File: src/rtl/serial_add_scheduler_if.sv
// Request/response bundle between adder clients and serial_add_scheduler.
//   req     : per-requester request level
//   opa/opb : packed operands, requester i at [i*WIDTH +: WIDTH]
//   gnt     : one-hot grant, one cycle, when operands are captured
//   busy    : scheduler is between grant and done
//   done    : one-cycle pulse, result/done_id/cout valid
//   done_id : requester the result belongs to
//   result  : sum mod 2^WIDTH, held until next done
//   cout    : final carry (zero unless carry output is enabled)
// master = client side, slave = scheduler side.
interface serial_add_scheduler_if #(
  parameter int WIDTH = 23,
  parameter int NREQ  = 4
);
  localparam int IDW = $clog2(NREQ);

  logic [NREQ-1:0]       req;
  logic [NREQ*WIDTH-1:0] opa;
  logic [NREQ*WIDTH-1:0] opb;
  logic [NREQ-1:0]       gnt;
  logic                  busy;
  logic                  done;
  logic [IDW-1:0]        done_id;
  logic [WIDTH-1:0]      result;
  logic                  cout;

  modport master (
    output req, opa, opb,
    input  gnt, busy, done, done_id, result, cout
  );

  modport slave (
    input  req, opa, opb,
    output gnt, busy, done, done_id, result, cout
  );
endinterface

File: src/rtl/serial_add_scheduler.sv
// serial_add_scheduler: one bit-serial adder shared by NREQ requesters.
// A round-robin arbiter picks a pending request in IDLE and captures its
// operands; WIDTH shift/add cycles follow; DONE presents the sum for a cycle.
// Ports:
//   clk  : clock, posedge
//   rst  : synchronous active-high reset
//   bus  : serial_add_scheduler_if.slave (req/opa/opb in; gnt/busy/done/
//          done_id/result/cout out)
// Build option: define SERIAL_ADD_CARRY_EN to drive cout with the final
// carry of each add; otherwise cout is tied low.
module serial_add_scheduler #(
  parameter int WIDTH = 23,
  parameter int NREQ  = 4
) (
  input logic                  clk,
  input logic                  rst,
  serial_add_scheduler_if.slave bus
);
  localparam int IDW = $clog2(NREQ);
  localparam int CW  = (WIDTH > 1) ? $clog2(WIDTH) : 1;

  typedef enum logic [1:0] {IDLE, SHIFT, DONE} state_t;

  state_t           state, state_nxt;
  logic [WIDTH-1:0] a_sh, b_sh;
  logic             carry;
  logic [CW-1:0]    count;
  logic [IDW-1:0]   last;
  logic [NREQ-1:0]  gnt_q;
  logic [IDW-1:0]   done_id_q;
  logic [WIDTH-1:0] result_q;

  // arbiter outputs
  logic             win_vld;
  logic [IDW-1:0]   win;
  logic [IDW-1:0]   cand;
  logic [WIDTH-1:0] opa_w, opb_w;

  // serial datapath
  logic [1:0]       sum;
  logic [WIDTH-1:0] a_nxt;
  logic             last_bit;

  // Round-robin: scan last+1, last+2, ... wrapping, first set req wins.
  always_comb begin
    win_vld = 1'b0;
    win     = '0;
    cand    = '0;
    for (int k = 1; k <= NREQ; k++) begin
      cand = IDW'((int'(last) + k) % NREQ);
      if (!win_vld && bus.req[cand]) begin
        win_vld = 1'b1;
        win     = cand;
      end
    end
  end

  // Operand mux for the winner.
  always_comb begin
    opa_w = '0;
    opb_w = '0;
    for (int i = 0; i < NREQ; i++) begin
      if (win == IDW'(i)) begin
        opa_w = bus.opa[i*WIDTH +: WIDTH];
        opb_w = bus.opb[i*WIDTH +: WIDTH];
      end
    end
  end

  // Sum bits enter at the MSB of A so after WIDTH shifts A holds the result.
  assign sum      = {1'b0, a_sh[0]} + {1'b0, b_sh[0]} + {1'b0, carry};
  assign a_nxt    = {sum[0], a_sh[WIDTH-1:1]};
  assign last_bit = (count == CW'(WIDTH - 1));

  always_ff @(posedge clk) begin
    if (rst) state <= IDLE;
    else     state <= state_nxt;
  end

  always_comb begin
    state_nxt = state;
    case (state)
      IDLE:    if (win_vld) state_nxt = SHIFT;
      SHIFT:   if (last_bit) state_nxt = DONE;
      DONE:    state_nxt = IDLE;
      default: state_nxt = IDLE;
    endcase
  end

  always_ff @(posedge clk) begin
    if (rst) begin
      a_sh      <= '0;
      b_sh      <= '0;
      carry     <= 1'b0;
      count     <= '0;
      last      <= IDW'(NREQ - 1);
      gnt_q     <= '0;
      done_id_q <= '0;
      result_q  <= '0;
    end else begin
      gnt_q <= '0;
      case (state)
        IDLE: begin
          if (win_vld) begin
            a_sh  <= opa_w;
            b_sh  <= opb_w;
            carry <= 1'b0;
            count <= '0;
            last  <= win;
            gnt_q <= NREQ'(1) << win;
          end
        end
        SHIFT: begin
          a_sh  <= a_nxt;
          b_sh  <= b_sh >> 1;
          carry <= sum[1];
          count <= count + 1'b1;
          if (last_bit) begin
            result_q  <= a_nxt;
            done_id_q <= last;
          end
        end
        default: ;
      endcase
    end
  end

`ifdef SERIAL_ADD_CARRY_EN
  logic cout_q;

  always_ff @(posedge clk) begin
    if (rst)                             cout_q <= 1'b0;
    else if (state == SHIFT && last_bit) cout_q <= sum[1];
  end

  assign bus.cout = cout_q;
`else
  assign bus.cout = 1'b0;
`endif

  assign bus.gnt     = gnt_q;
  assign bus.busy    = (state != IDLE);
  assign bus.done    = (state == DONE);
  assign bus.done_id = done_id_q;
  assign bus.result  = result_q;
endmodule

File: src/flat_wrapper.sv
// flat-port wrapper written by rule: the top's interface ports become plain ports
module serial_add_scheduler_flat 
#(
  parameter int WIDTH = 23,
  parameter int NREQ  = 4
)
  (clk, rst, bus_req, bus_opa, bus_opb, bus_gnt, bus_busy, bus_done, bus_done_id, bus_result, bus_cout);
  serial_add_scheduler_if #(.WIDTH(WIDTH), .NREQ(NREQ)) bus_i ();
  input logic clk;
  input logic rst;
  input wire logic [$bits(bus_i.req)-1:0] bus_req;
  input wire logic [$bits(bus_i.opa)-1:0] bus_opa;
  input wire logic [$bits(bus_i.opb)-1:0] bus_opb;
  output wire logic [$bits(bus_i.gnt)-1:0] bus_gnt;
  output wire logic [$bits(bus_i.busy)-1:0] bus_busy;
  output wire logic [$bits(bus_i.done)-1:0] bus_done;
  output wire logic [$bits(bus_i.done_id)-1:0] bus_done_id;
  output wire logic [$bits(bus_i.result)-1:0] bus_result;
  output wire logic [$bits(bus_i.cout)-1:0] bus_cout;
  assign bus_i.req = bus_req;
  assign bus_i.opa = bus_opa;
  assign bus_i.opb = bus_opb;
  assign bus_gnt = bus_i.gnt;
  assign bus_busy = bus_i.busy;
  assign bus_done = bus_i.done;
  assign bus_done_id = bus_i.done_id;
  assign bus_result = bus_i.result;
  assign bus_cout = bus_i.cout;
  serial_add_scheduler #(.WIDTH(WIDTH), .NREQ(NREQ)) u_core (.clk(clk), .rst(rst), .bus(bus_i));
endmodule
File: config.mk
export PLATFORM = asap7
export DESIGN_NAME = serial_add_scheduler_flat
export DESIGN_NICKNAME = d
export VERILOG_FILES = /design/src/rtl/serial_add_scheduler_if.sv /design/src/rtl/serial_add_scheduler.sv /design/src/flat_wrapper.sv
export SDC_FILE = /design/constraint.sdc
export NUM_CORES = 1
export LEC_CHECK = 0
export BUFFER_PORTS_ARGS = -buffer_cell BUFx4_ASAP7_75t_R
export CORE_MARGIN = 1
export CORE_UTILIZATION = 35
export CORNER = BC
export CTS_CLUSTER_DIAMETER = 10
export DETAILED_ROUTE_END_ITERATION = 16
export GPL_TIMING_DRIVEN = 0
export PLACE_DENSITY = 0.66
export SYNTH_ARGS = -nofsm -noshare
export SYNTH_HDL_FRONTEND = slang
export SYNTH_SLANG_ARGS = --single-unit
File: constraint.sdc
# times in ps, capacitances in fF
create_clock -name clk -period 240 [get_ports clk]
set_input_delay 12 -clock clk [delete_from_list [all_inputs] [get_ports clk]]
set_output_delay 12 -clock clk [all_outputs]
set_load 2 [all_outputs]
==> metrics.txt, run 1 <==
# TYPE chip_impl_metric gauge
chip_impl_info{name="outcome",value="finished, final reports clean"} 1
chip_impl_metric{name="routed_via_density",unit=""} 7.26
chip_impl_metric{name="post-place-cells",unit=""} 1039
chip_impl_metric{name="critical_path.max_fanout",unit=""} 10
chip_impl_metric{name="fin_skew",unit="ps"} 2.87
chip_impl_metric{name="first_drt_iteration_drcs",unit=""} 223
chip_impl_info{name="hold_class",value="input pin to flip-flop"} 1
chip_impl_metric{name="die_outline_width",unit="um"} 18.2
chip_impl_metric{name="count_of_filler_cells_inserted_in_the_layout",unit=""} 1339
chip_impl_metric{name="synth-compound-area-share",unit="%"} 42.4
chip_impl_metric{name="final_antenna_net_count",unit=""} 0
chip_impl_metric{name="tritoncts.num_buffers",unit=""} 9
chip_impl_metric{name="cellPowerDensity",unit="nW/um2"} 12900
chip_impl_metric{name="io_buffers",unit=""} 217
chip_impl_metric{name="finalSetupViolations",unit=""} 0
chip_impl_metric{name="yosysWarningCount",unit=""} 1
chip_impl_metric{name="htree_num_levels",unit=""} 3
chip_impl_metric{name="finalCritPeriodShare",unit="%"} 97.8
chip_impl_metric{name="p_sw",unit="mW"} 0.538
chip_impl_metric{name="synthesis.instances",unit=""} 704
chip_impl_metric{name="io-pin-count",unit=""} 222
chip_impl_metric{name="die_height",unit="um"} 18.2
chip_impl_metric{name="post-cts-setup-buffers",unit=""} 0
chip_impl_info{name="synth_ff_type",value="DFFHQNx1_ASAP7_75t_R"} 1
chip_impl_info{name="cts_tree",value="built"} 1
chip_impl_metric{name="areaGrowthSynthToFinish",unit="%"} 40.8
chip_impl_metric{name="place.detailed.hpwl",unit="um"} 2330
chip_impl_metric{name="globalRouteOverflowTotal",unit=""} 0
chip_impl_metric{name="reg2reg_setup_slack",unit="ps"} 5
chip_impl_metric{name="fp.dieArea",unit="um2"} 330
chip_impl_metric{name="post_synth_xor_area_fraction",unit="%"} 0
chip_impl_metric{name="clock_latency",unit="ps"} 50
chip_impl_info{name="endpoint_kind",value="flip-flop"} 1
chip_impl_metric{name="worst_ir_drop_vdd",unit="mV"} 4.48
chip_impl_metric{name="internal_power_summed_over_all_cells",unit="mW"} 1.13
chip_impl_metric{name="diodes",unit=""} 0
chip_impl_metric{name="first_pass_iters",unit=""} 4
chip_impl_metric{name="cellLeakagePower",unit="nW"} 82.3
chip_impl_metric{name="drt_drc_violations_left",unit=""} 0
chip_impl_metric{name="sw_frac_of_total",unit="%"} 32.3
chip_impl_metric{name="max_cap_viol_count",unit=""} 0
chip_impl_metric{name="final_nets",unit=""} 1253
chip_impl_metric{name="synth-simple-area-share",unit="%"} 20.5
chip_impl_metric{name="clock_tree.buffer_depth",unit=""} 2
chip_impl_metric{name="hold_viol",unit=""} 0
chip_impl_metric{name="post_synth_fa_ha_maj_area_fraction",unit="%"} 0.223
chip_impl_metric{name="final.setup.tns",unit="ps"} 0
chip_impl_metric{name="grt_first_pass_wirelength",unit="um"} 4350
chip_impl_metric{name="timing.fmax",unit="MHz"} 4260
chip_impl_metric{name="detail_route.wl_per_cell",unit="um"} 2.50
chip_impl_metric{name="rows",unit=""} 59
chip_impl_metric{name="ys_types",unit=""} 34
chip_impl_metric{name="first_global_vias",unit=""} 7978
chip_impl_metric{name="numClockSinks",unit=""} 85
chip_impl_metric{name="sequentialPowerShare",unit="%"} 35.7
chip_impl_metric{name="ys_seq_area_share",unit="%"} 27.1
chip_impl_metric{name="ys_async_sr_fraction",unit="%"} 0
chip_impl_metric{name="timing.final.crit_period",unit="ps"} 235
chip_impl_metric{name="worstPathRequired",unit="ps"} 278
chip_impl_metric{name="maxSlewViolCount",unit=""} 0
chip_impl_metric{name="slew_headroom",unit="%"} 77.3
chip_impl_metric{name="routed-via-count",unit=""} 8598
chip_impl_metric{name="clock_transition_at_the_registers_of_the_reported_paths",unit="ps"} 21
chip_impl_info{name="clock_tree.root_cell",value="BUFx4_ASAP7_75t_R"} 1
chip_impl_metric{name="drive_above_1_share",unit="%"} 63.8
chip_impl_info{name="setup_repair_after_global_routing_missed_its_margin",value="false"} 1
chip_impl_metric{name="drt-total-wl",unit="um"} 2960
chip_impl_metric{name="synth_nets",unit=""} 895
chip_impl_metric{name="grt_start_max_net_pins",unit=""} 16
chip_impl_metric{name="pwr-share-clk",unit="%"} 25.7
chip_impl_metric{name="fp.coreArea",unit="um2"} 257
chip_impl_info{name="timing.critical_path.from_type",value="flip-flop"} 1
chip_impl_metric{name="worst_hold_slack",unit="ps"} 1.20
chip_impl_metric{name="mapped_area",unit="um2"} 91.6
chip_impl_info{name="synth_comb_area_leader",value="compound AO/OA/AOI/OAI gates"} 1
chip_impl_metric{name="worst_slew_pin_slew",unit="ps"} 72.6
chip_impl_metric{name="power.share.combinational",unit="%"} 38.6
chip_impl_metric{name="post_layout_nonfiller_instances",unit=""} 1185
chip_impl_metric{name="syn-mean-instance-area",unit="um2"} 0.130
chip_impl_info{name="timing.setup.critical_path_class",value="flip-flop to flip-flop"} 1
chip_impl_metric{name="floorplan.initialDensity",unit="%"} 35.6
chip_impl_metric{name="ys_ff_latch",unit=""} 85
chip_impl_metric{name="grtUsageTotal",unit="%"} 10.7
chip_impl_metric{name="worst_ep_arrival_time",unit="ps"} 272
chip_impl_metric{name="gp_congestion",unit=""} 0.591
==> power by group through the flow <==
stage / clock, mW / sequential, mW / combinational (mW)
floorplan: 0 / 0.609 / 0.406
global placement: 0 / 0.616 / 0.581
detailed placement: 0 / 0.616 / 0.582
CTS: 0.428 / 0.595 / 0.638
global route: 0.443 / 0.597 / 0.668
finish: 0.428 / 0.595 / 0.644
==> layer usage <==
metal / routed length, um / global-route usage [%] / up-vias
M1: - / - / 3321
M2: 1170 / 25.7 / 4528
M3: 1330 / 20.0 / 600
M4: 302 / 3.14 / 149
M5: 155 / 3.65 / 0
M6: 0 / 0 / 0
M7: 0 / 0 / -
==> cells in the final DEF, fill, tap and decap left out, types with 6 or more instances in the layout <==
master,count
NAND2x1_ASAP7_75t_R,59
BUFx3_ASAP7_75t_R,22
OA21x2_ASAP7_75t_R,52
AO21x1_ASAP7_75t_R,7
OR3x1_ASAP7_75t_R,9
AO32x1_ASAP7_75t_R,29
AND2x2_ASAP7_75t_R,58
INVx1_ASAP7_75t_R,44
BUFx2_ASAP7_75t_R,173
AOI21x1_ASAP7_75t_R,6
BUFx4_ASAP7_75t_R,226
BUFx6f_ASAP7_75t_R,10
DFFHQNx1_ASAP7_75t_R,85
OA211x2_ASAP7_75t_R,75
AOI211x1_ASAP7_75t_R,17
AND3x1_ASAP7_75t_R,20
AOI221x1_ASAP7_75t_R,46
AOI22x1_ASAP7_75t_R,45
OR2x2_ASAP7_75t_R,43
==> synthesized netlist by cell type, types with 3 or more instances <==
master,count,share of area (%)
BUFx2_ASAP7_75t_R,48,3.8
NOR2x1_ASAP7_75t_R,5,0.48
AOI22x1_ASAP7_75t_R,45,7.2
AO21x1_ASAP7_75t_R,7,0.67
AO32x1_ASAP7_75t_R,29,3.7
INVx1_ASAP7_75t_R,45,2.1
BUFx4f_ASAP7_75t_R,5,0.64
OR4x1_ASAP7_75t_R,3,0.33
AOI221x1_ASAP7_75t_R,46,10
OR2x2_ASAP7_75t_R,43,4.1
OR3x1_ASAP7_75t_R,9,0.86
OA211x2_ASAP7_75t_R,75,9.6
BUFx6f_ASAP7_75t_R,10,1.6
AOI211x1_ASAP7_75t_R,17,3.2
OA21x2_ASAP7_75t_R,52,5.8
OR2x4_ASAP7_75t_R,4,0.51
DFFHQNx1_ASAP7_75t_R,85,27
NAND2x1_ASAP7_75t_R,59,5.6
BUFx3_ASAP7_75t_R,17,1.6
AND3x1_ASAP7_75t_R,20,1.9
AOI21x1_ASAP7_75t_R,6,0.76
AND2x2_ASAP7_75t_R,58,5.5
==> kinds of logic (layout without fill, tap and decap cells) <==
kind of cell | Yosys count | in the layout
AOI/OAI and AO/OA | 284 | 284
buffers and inverters | 125 | 488
other | 1 | 1
adders and majority gates | 1 | 1
and+or+nand+nor | 208 | 208
DFF | 85 | 85
==> flip-flops by register name (all words and copies together) (netlist names) <==
| signal | flops |
|---|---|
| u_core.a_sh | 23 |
| u_core.b_sh | 23 |
| u_core.bus.done_id | 2 |
| u_core.bus.gnt | 4 |
| u_core.bus.result | 23 |
| u_core.carry | 1 |
| u_core.count | 5 |
| u_core.last | 2 |
| u_core.state | 2 |
==> layout make-up <==
cell class	instances	area [um2]	area share, %
Clock buffer	11	1.79	1.39
Multi-Input combinational cell	493	57.8	44.8
Clock inverter	5	0.437	0.339
Buffer	80	7.10	5.51
Tap cell	118	3.44	2.67
Tie cell	1	0.0437	0.0339
Sequential cell	85	24.8	19.2
Timing Repair Buffer	347	31.6	24.5
Inverter	45	1.98	1.54
==> path summary, 6_finish.rpt <==
check | start | depth (start not counted) | endpoint
hold / removal | bus_opa[22] | 4 | u_core.a_sh[22]
setup / recovery | u_core.last[0] | 9 | u_core.b_sh[14]
hold reg to reg | u_core.carry | 2 | u_core.carry
setup reg to reg | u_core.last[0] | 9 | u_core.b_sh[14]
==> worst max-delay path, cell delays in order, from the launching register on <==
cell and delay [ps]:
DFFHQNx1_ASAP7_75t_R 47, BUFx3_ASAP7_75t_R 25, NAND2x1_ASAP7_75t_R 16, OA211x2_ASAP7_75t_R 21
OA21x2_ASAP7_75t_R 15, BUFx3_ASAP7_75t_R 20, BUFx3_ASAP7_75t_R 29, AOI22x1_ASAP7_75t_R 14
BUFx2_ASAP7_75t_R 17, AOI221x1_ASAP7_75t_R 10
==> stage by stage <==
| step | util (%) | setup WS, ps | power [mW] | area (um2) |
|---|---|---|---|---|
| 2_1_floorplan | - | 40.0 | 1.02 | 91.6 |
| 5_1_grt | 50.1 | 0.120 | 1.71 | 129 |
| 4_1_cts | 49.9 | 3.76 | 1.66 | 128 |
| 3_3_place_gp | 45.6 | 15.2 | 1.20 | 117 |
| 3_5_place_dp | 45.6 | 16.9 | 1.20 | 117 |
| 6_report | 50.1 | 5.31 | 1.67 | 129 |
==> what timing repair did <==
action / in CTS / in global routing
endpoints found under the hold margin: 49 / 7
hold buffers: 123 / 7
endpoints found under the setup margin: 0 / 18
gates resized for setup: 0 / 6
Power figures use the tool's default switching activity.
==> inputs of run 2 (changes only) <==
==> constraint.sdc (replaced) <==
# times in ps, capacitances in fF
create_clock -name clk -period 240 [get_ports clk]
set_input_delay 24 -clock clk [delete_from_list [all_inputs] [get_ports clk]]
set_output_delay 24 -clock clk [all_outputs]
set_load 2 [all_outputs]
==> run 2 against run 1 <==
Sequential power is essentially flat; first-iteration DRC count shrank 1.8%; clock power is essentially flat; clock skew grew 0.18 ps; worst hold slack lost 0.48 ps; utilization shrank 2.5 points; routed wire length shrank 2.0%; power shrank 2.7%; register-to-register slack gained 4 ps; sequential cell count is the same; non-clock buffer count shrank 88; largest cell class unchanged.
==> metrics.txt, run 2 (synthesized netlist as in run 1, its figures left out) <==
# TYPE chip_impl_metric gauge
chip_impl_metric{name="detail_route.wl_per_cell",unit="um"} 2.65
chip_impl_info{name="clock_tree.root_cell",value="BUFx4_ASAP7_75t_R"} 1
chip_impl_metric{name="place.detailed.hpwl",unit="um"} 2330
chip_impl_metric{name="timing.final.crit_period",unit="ps"} 231
chip_impl_metric{name="routed_via_density",unit=""} 7.48
chip_impl_metric{name="clock_latency",unit="ps"} 50
chip_impl_metric{name="numClockSinks",unit=""} 85
chip_impl_metric{name="finalSetupViolations",unit=""} 0
chip_impl_metric{name="slew_headroom",unit="%"} 77.6
chip_impl_metric{name="count_of_filler_cells_inserted_in_the_layout",unit=""} 1345
chip_impl_metric{name="htree_num_levels",unit=""} 3
chip_impl_metric{name="route.m4.wl",unit="um"} 297
chip_impl_metric{name="cellLeakagePower",unit="nW"} 78.2
chip_impl_metric{name="first_global_vias",unit=""} 7519
chip_impl_metric{name="gp_congestion",unit=""} 0.591
chip_impl_metric{name="hold_viol",unit=""} 0
chip_impl_metric{name="fin_skew",unit="ps"} 3.05
chip_impl_metric{name="first_pass_iters",unit=""} 4
chip_impl_metric{name="drive_above_1_share",unit="%"} 60.5
chip_impl_metric{name="post_layout_nonfiller_instances",unit=""} 1097
chip_impl_metric{name="first_drt_iteration_drcs",unit=""} 219
chip_impl_info{name="layout_common_cells",value="226 x BUFx4_ASAP7_75t_R, 89 x BUFx2_ASAP7_75t_R, 85 x DFFHQNx1_ASAP7_75t_R, 75 x OA211x2_ASAP7_75t_R, 59 x NAND2x1_ASAP7_75t_R"} 1
chip_impl_metric{name="timing.fmax",unit="MHz"} 4330
chip_impl_metric{name="max_cap_viol_count",unit=""} 0
chip_impl_metric{name="die_outline_width",unit="um"} 18.2
chip_impl_info{name="cts_tree",value="built"} 1
chip_impl_metric{name="maxSlewViolCount",unit=""} 0
chip_impl_info{name="timing.critical_path.from_type",value="flip-flop"} 1
chip_impl_metric{name="pre_cts_ws",unit="ps"} 16.9
chip_impl_metric{name="fp.coreArea",unit="um2"} 257
chip_impl_metric{name="routed-via-count",unit=""} 8205
chip_impl_metric{name="sequential_cell_area",unit="um2"} 24.8
chip_impl_info{name="hold_class",value="input pin to flip-flop"} 1
chip_impl_metric{name="floorplan.initialDensity",unit="%"} 35.6
chip_impl_metric{name="clock_tree.buffer_depth",unit=""} 2
chip_impl_metric{name="detailroute.wirelength.m3",unit="um"} 1270
chip_impl_metric{name="final_nets",unit=""} 1165
chip_impl_info{name="endpoint_kind",value="flip-flop"} 1
chip_impl_metric{name="p_sw",unit="mW"} 0.527
chip_impl_metric{name="tritoncts.num_buffers",unit=""} 9
chip_impl_metric{name="sequentialPowerShare",unit="%"} 36.7
chip_impl_metric{name="fp.dieArea",unit="um2"} 330
chip_impl_metric{name="worst_slew_pin_slew",unit="ps"} 71.8
chip_impl_metric{name="final.setup.tns",unit="ps"} 0
chip_impl_metric{name="drt-total-wl",unit="um"} 2900
chip_impl_metric{name="critical_path.max_fanout",unit=""} 10
chip_impl_metric{name="internal_power_summed_over_all_cells",unit="mW"} 1.10
chip_impl_metric{name="worst_ir_drop_vdd",unit="mV"} 4.36
chip_impl_metric{name="sw_frac_of_total",unit="%"} 32.5
chip_impl_metric{name="pwr-share-clk",unit="%"} 26.4
chip_impl_metric{name="final_antenna_net_count",unit=""} 0
chip_impl_metric{name="drt_drc_violations_left",unit=""} 0
chip_impl_metric{name="post-place-cells",unit=""} 1039
chip_impl_metric{name="io-pin-count",unit=""} 222
chip_impl_metric{name="cellPowerDensity",unit="nW/um2"} 13300
chip_impl_info{name="outcome",value="finished, final reports clean"} 1
chip_impl_metric{name="io_buffers",unit=""} 217
chip_impl_metric{name="setup_ws",unit="ps"} 9.32
chip_impl_metric{name="worst_ep_arrival_time",unit="ps"} 268
chip_impl_metric{name="grtUsageTotal",unit="%"} 10.4
chip_impl_metric{name="worstPathRequired",unit="ps"} 277
chip_impl_metric{name="areaGrowthSynthToFinish",unit="%"} 33.7
chip_impl_info{name="layout_commonest_cell",value="BUFx4_ASAP7_75t_R"} 1
chip_impl_metric{name="count_of_cells_along_the_worst_register_to_register_path",unit=""} 8
chip_impl_metric{name="m2_length",unit="um"} 1170
chip_impl_metric{name="multiInputGateArea",unit="um2"} 57.8
chip_impl_metric{name="grt_start_max_net_pins",unit=""} 16
chip_impl_metric{name="finalPower",unit="mW"} 1.62
chip_impl_metric{name="finalCritPeriodShare",unit="%"} 96.1
chip_impl_metric{name="grt_first_pass_wirelength",unit="um"} 4210
chip_impl_metric{name="clock_transition_at_the_registers_of_the_reported_paths",unit="ps"} 22
chip_impl_info{name="setup_repair_after_global_routing_missed_its_margin",value="false"} 1
chip_impl_metric{name="die_height",unit="um"} 18.2
chip_impl_metric{name="diodes",unit=""} 0
chip_impl_metric{name="holdPathStages",unit=""} 3
chip_impl_metric{name="rows",unit=""} 59
chip_impl_info{name="timing.setup.critical_path_class",value="flip-flop to flip-flop"} 1
chip_impl_metric{name="globalRouteOverflowTotal",unit=""} 0
chip_impl_metric{name="power.share.combinational",unit="%"} 36.9
==> run 2: cell types whose count changed in the layout (fill, tap and decap cells not counted) <==
cell	previous run	this run
BUFx3_ASAP7_75t_R	22	18
INVx2_ASAP7_75t_R	1	0
INVx1_ASAP7_75t_R	44	45
BUFx2_ASAP7_75t_R	173	89
==> run 2: timing repair <==
| item | CTS | global route |
|---|---|---|
| setup buffers | 0 | 0 |
| endpoints found under the setup margin | 0 | 1 |
| hold buffers | 41 | 1 |
| gates resized for setup | 0 | 1 |
| hold endpoints to repair | 41 | 1 |
==> run 2: cell type report <==
cell class	instances	area share, %
Buffer	80	5.75
Clock buffer	11	1.46
Clock inverter	5	0.357
Inverter	45	1.61
Multi-Input combinational cell	493	47.2
Sequential cell	85	20.2
Tap cell	118	2.81
Tie cell	1	0.0357
Timing Repair Buffer	259	20.6
==> run 2: final timing paths <==
kind	startpoint	end	slack (ps)
worst max-delay path	u_core.last[0]	u_core.b_sh[12]	9
worst min-delay path	bus_opb[7]	u_core.b_sh[7]	0.7
worst max register to register	u_core.last[0]	u_core.b_sh[12]	9
worst min register to register	u_core.carry	u_core.carry	49
==> run 2: worst max-delay path, cell delays in order, from the launching register on <==
cell and delay, ps:
DFFHQNx1_ASAP7_75t_R 48, BUFx3_ASAP7_75t_R 25, NAND2x1_ASAP7_75t_R 11, OA211x2_ASAP7_75t_R 27, OA21x2_ASAP7_75t_R 17, BUFx3_ASAP7_75t_R 19, BUFx2_ASAP7_75t_R 27, OA211x2_ASAP7_75t_R 27
AOI221x1_ASAP7_75t_R 11
==> run 2: through the flow <==
stage,util [%],hold WS [ps],area [um2]
floorplan,-,30.4,91.6
global placement,45.6,47.9,117
detailed placement,45.6,48.2,117
CTS,47.6,0.138,122
global route,47.6,1.09,122
finish,47.6,0.722,122
==> run 2: per-layer routing <==
layer  up-vias  track usage, %  part of all wire (%)
M1        3145               -                     -
M2        4338            25.2                    40
M3         571            19.2                    44
M4         151            3.30                    10
M5           0            3.70                   5.8
M6           0               0                     0
M7           -               0                     0
==> run 2: power by group through the flow <==
stage / combinational [mW] / sequential [mW] / clock [mW]
5_1_grt: 0.622 / 0.597 / 0.443
4_1_cts: 0.599 / 0.595 / 0.428
3_5_place_dp: 0.582 / 0.616 / 0
6_report: 0.599 / 0.596 / 0.429
3_3_place_gp: 0.581 / 0.616 / 0
2_1_floorplan: 0.406 / 0.609 / 0
==> inputs of run 3 (changes only) <==
--- a/config.mk
+++ b/config.mk
@@ -11,7 +11,6 @@
 export CORNER = BC
 export CTS_CLUSTER_DIAMETER = 10
 export DETAILED_ROUTE_END_ITERATION = 16
-export GPL_TIMING_DRIVEN = 0
 export PLACE_DENSITY = 0.66
 export SYNTH_ARGS = -nofsm -noshare
 export SYNTH_HDL_FRONTEND = slang
==> run 3 against run 2 <==
Clock power is 19% lower; sequential power grew 0.7%; sequential cell count unchanged; clock skew rose by 0.64 ps; worst setup slack got worse by 0.81 ps; critical path type unchanged.
==> metrics.txt, run 3 (synthesized netlist as in run 1, its figures left out) <==
# TYPE chip_impl_metric gauge
chip_impl_info{name="outcome",value="finished, final reports clean"} 1
chip_impl_metric{name="m2_length",unit="um"} 1060
chip_impl_metric{name="clock_latency",unit="ps"} 50
chip_impl_metric{name="tritoncts.num_buffers",unit=""} 9
chip_impl_info{name="layout_common_cells",value="229 x BUFx4_ASAP7_75t_R, 84 x DFFHQNx1_ASAP7_75t_R, 75 x OA211x2_ASAP7_75t_R, 58 x NAND2x1_ASAP7_75t_R, 58 x AND2x2_ASAP7_75t_R"} 1
chip_impl_metric{name="postPlaceCellArea",unit="um2"} 113
chip_impl_metric{name="reg2reg_setup_slack",unit="ps"} 9
chip_impl_info{name="timing.critical_path.from_type",value="flip-flop"} 1
chip_impl_metric{name="first_pass_iters",unit=""} 4
chip_impl_metric{name="fin_skew",unit="ps"} 3.69
chip_impl_metric{name="rows",unit=""} 59
chip_impl_metric{name="drive_above_1_share",unit="%"} 58.8
chip_impl_metric{name="routed-via-count",unit=""} 7982
chip_impl_metric{name="numClockSinks",unit=""} 85
chip_impl_metric{name="grt_start_max_net_pins",unit=""} 60
chip_impl_metric{name="io_buffers",unit=""} 220
chip_impl_metric{name="critical_path.max_fanout",unit=""} 43
chip_impl_info{name="hold_class",value="input pin to flip-flop"} 1
chip_impl_metric{name="first_drt_iteration_drcs",unit=""} 247
chip_impl_metric{name="htree_num_levels",unit=""} 3
chip_impl_metric{name="final_nets",unit=""} 1118
chip_impl_metric{name="worst_ir_drop_vdd",unit="mV"} 6.72
chip_impl_info{name="layout_commonest_cell",value="BUFx4_ASAP7_75t_R"} 1
chip_impl_metric{name="first_global_vias",unit=""} 7466
chip_impl_metric{name="sequential_cell_area",unit="um2"} 24.8
chip_impl_metric{name="finalSetupViolations",unit=""} 0
chip_impl_metric{name="timing.fmax",unit="MHz"} 4320
chip_impl_metric{name="worst_ep_arrival_time",unit="ps"} 269
chip_impl_metric{name="count_of_filler_cells_inserted_in_the_layout",unit=""} 1288
chip_impl_info{name="worstReg2RegStart",value="u_core.last[1]"} 1
chip_impl_metric{name="place.detailed.hpwl",unit="um"} 2040
chip_impl_metric{name="globalRouteOverflowTotal",unit=""} 0
chip_impl_metric{name="max_cap_viol_count",unit=""} 0
chip_impl_info{name="r2r-end",value="u_core.a_sh[19]"} 1
chip_impl_metric{name="worstPathRequired",unit="ps"} 277
chip_impl_metric{name="postLayoutCellArea",unit="um2"} 119
chip_impl_metric{name="maxSlewViolCount",unit=""} 0
chip_impl_info{name="clock_tree.root_cell",value="BUFx4_ASAP7_75t_R"} 1
chip_impl_metric{name="hold_viol",unit=""} 0
chip_impl_metric{name="p_sw",unit="mW"} 0.522
chip_impl_info{name="setup_repair_after_global_routing_missed_its_margin",value="false"} 1
chip_impl_metric{name="power.share.combinational",unit="%"} 37.4
chip_impl_metric{name="cellLeakagePower",unit="nW"} 74.3
chip_impl_metric{name="diodes",unit=""} 0
chip_impl_metric{name="die_outline_width",unit="um"} 18.2
chip_impl_metric{name="die_height",unit="um"} 18.2
chip_impl_metric{name="finalPower",unit="mW"} 1.51
chip_impl_metric{name="clock_transition_at_the_registers_of_the_reported_paths",unit="ps"} 22
chip_impl_metric{name="critical-path-max-stage-delay",unit="ps"} 67
chip_impl_metric{name="fp.coreArea",unit="um2"} 257
chip_impl_info{name="worst_path_most_repeated_cell",value="OA211x2_ASAP7_75t_R"} 1
chip_impl_metric{name="route.m4.wl",unit="um"} 314
chip_impl_metric{name="areaGrowthSynthToFinish",unit="%"} 29.9
chip_impl_metric{name="final.setup.tns",unit="ps"} 0
chip_impl_metric{name="routed_via_density",unit=""} 7.60
chip_impl_metric{name="finalCritPeriodShare",unit="%"} 96.5
chip_impl_info{name="timing.setup.critical_path_class",value="flip-flop to flip-flop"} 1
chip_impl_metric{name="drt_drc_violations_left",unit=""} 0
chip_impl_metric{name="worst_slew_pin_slew",unit="ps"} 116
chip_impl_info{name="cp_slowest_cell",value="DFFHQNx1_ASAP7_75t_R"} 1
chip_impl_metric{name="floorplan.initialDensity",unit="%"} 35.6
chip_impl_metric{name="clock_tree.buffer_depth",unit=""} 2
chip_impl_info{name="cts_tree",value="built"} 1
chip_impl_metric{name="pwr-share-clk",unit="%"} 23.0
chip_impl_metric{name="detail_route.wl_per_cell",unit="um"} 2.65
chip_impl_info{name="worstSetupEndpoint",value="u_core.a_sh[19]"} 1
chip_impl_metric{name="slew_headroom",unit="%"} 63.8
chip_impl_metric{name="io-pin-count",unit=""} 222
chip_impl_metric{name="timing.final.crit_period",unit="ps"} 231
chip_impl_metric{name="grt_first_pass_wirelength",unit="um"} 4120
chip_impl_info{name="endpoint_kind",value="flip-flop"} 1
chip_impl_metric{name="final_antenna_net_count",unit=""} 0
chip_impl_metric{name="grtUsageTotal",unit="%"} 10.0
chip_impl_metric{name="sequentialPowerShare",unit="%"} 39.7
chip_impl_metric{name="fp.dieArea",unit="um2"} 330
chip_impl_info{name="cp_cell_sequence",value="OA211x2 > OA21x2 > BUFx6f > OA211x2 > AOI221x1"} 1
chip_impl_metric{name="multiInputGateArea",unit="um2"} 57.8
chip_impl_metric{name="drt-total-wl",unit="um"} 2780
chip_impl_metric{name="count_of_cells_along_the_worst_register_to_register_path",unit=""} 5
chip_impl_metric{name="sw_frac_of_total",unit="%"} 34.6
chip_impl_metric{name="detailroute.wirelength.m3",unit="um"} 1250
chip_impl_info{name="cp-startpoint",value="u_core.last[1]"} 1
chip_impl_metric{name="internal_power_summed_over_all_cells",unit="mW"} 0.988
chip_impl_metric{name="gp_congestion",unit=""} 0.568
chip_impl_metric{name="cellPowerDensity",unit="nW/um2"} 12700
==> run 3: changes by cell type in the layout (fill, tap and decap cells not counted) <==
| cell | before | now |
|---|---|---|
| NAND2x1_ASAP7_75t_R | 59 | 58 |
| BUFx3_ASAP7_75t_R | 18 | 14 |
| INVx3_ASAP7_75t_R | 3 | 1 |
| AO221x2_ASAP7_75t_R | 0 | 1 |
| BUFx24_ASAP7_75t_R | 2 | 0 |
| DFFHQNx1_ASAP7_75t_R | 85 | 84 |
| NAND2x2_ASAP7_75t_R | 1 | 2 |
| BUFx4f_ASAP7_75t_R | 5 | 1 |
| BUFx6f_ASAP7_75t_R | 10 | 9 |
| CKINVDCx5p33_ASAP7_75t_R | 0 | 3 |
| AO221x1_ASAP7_75t_R | 2 | 1 |
| BUFx4_ASAP7_75t_R | 226 | 229 |
| BUFx2_ASAP7_75t_R | 89 | 49 |
| DFFHQNx2_ASAP7_75t_R | 0 | 1 |
==> run 3: worst min-delay path by stage <==
stage	start	to	slack [ps]	cells past startpoint
after floorplan	bus_opa[35]	u_core.a_sh[12]	30	2
after detailed placement	rst	u_core.count[4]	44	2
final	bus_opa[51]	u_core.a_sh[5]	2	3
after global placement	rst	u_core.count[4]	43	2
after global routing	bus_opa[51]	u_core.a_sh[5]	0.7	3
after CTS	bus_opa[51]	u_core.a_sh[5]	0.08	3
==> run 3: layout make-up <==
cell class                      instances  share of cell area (%)
Clock buffer                           10                   0.870
Clock inverter                          6                    1.05
Inverter                               45                    1.65
Multi-Input combinational cell        493                    48.6
Sequential cell                        85                    20.9
Tap cell                              118                    2.89
Tie cell                                1                  0.0368
Timing Repair Buffer                  292                    24.0
==> run 3: repair_timing <==
item / CTS / global route
resized for setup: 0 / 1
setup buffers: 0 / 0
hold buffers: 49 / 0
hold endpoints to repair: 46 / 0
endpoints found under the setup margin: 0 / 1
==> run 3: power groups by stage <==
stage,Combinational [mW],Clock [mW],Sequential (mW)
floorplan,0.406,0,0.609
global placement,0.544,0,0.621
detailed placement,0.544,0,0.620
CTS,0.565,0.351,0.599
global route,0.587,0.363,0.602
finish,0.564,0.347,0.600
==> run 3: stage by stage <==
stage / hold WS [ps] / instances / util [%] / setup slack (ps)
global route: 0.724 / 1050 / 46.2 / 0.547
finish: 1.91 / 1050 / 46.2 / 8.50
CTS: 0.0765 / 1050 / 46.2 / 11.8
floorplan: 30.4 / 704 / - / 40.0
detailed placement: 43.7 / 985 / 44.0 / 15.6
global placement: 43.1 / 985 / 44.0 / 17.6
==> run 3: routing by layer <==
layer  vias up  share of wire [%]  track usage, %
M7           -                  0               0
M6           0                  0               0
M5           0                5.4            3.02
M4         134                 11            4.21
M3         528                 45            18.9
M2        4269                 38            23.0
M1        3051                  -               -
==> run 3: critical path: cells and delay by family, from the launching register on <==
| kind | cells | cell delay [ps] |
|---|---|---|
| DFF | 1 | 67 |
| AOI/OAI and AO/OA | 4 | 110 |
| buffers and inverters | 1 | 25 |
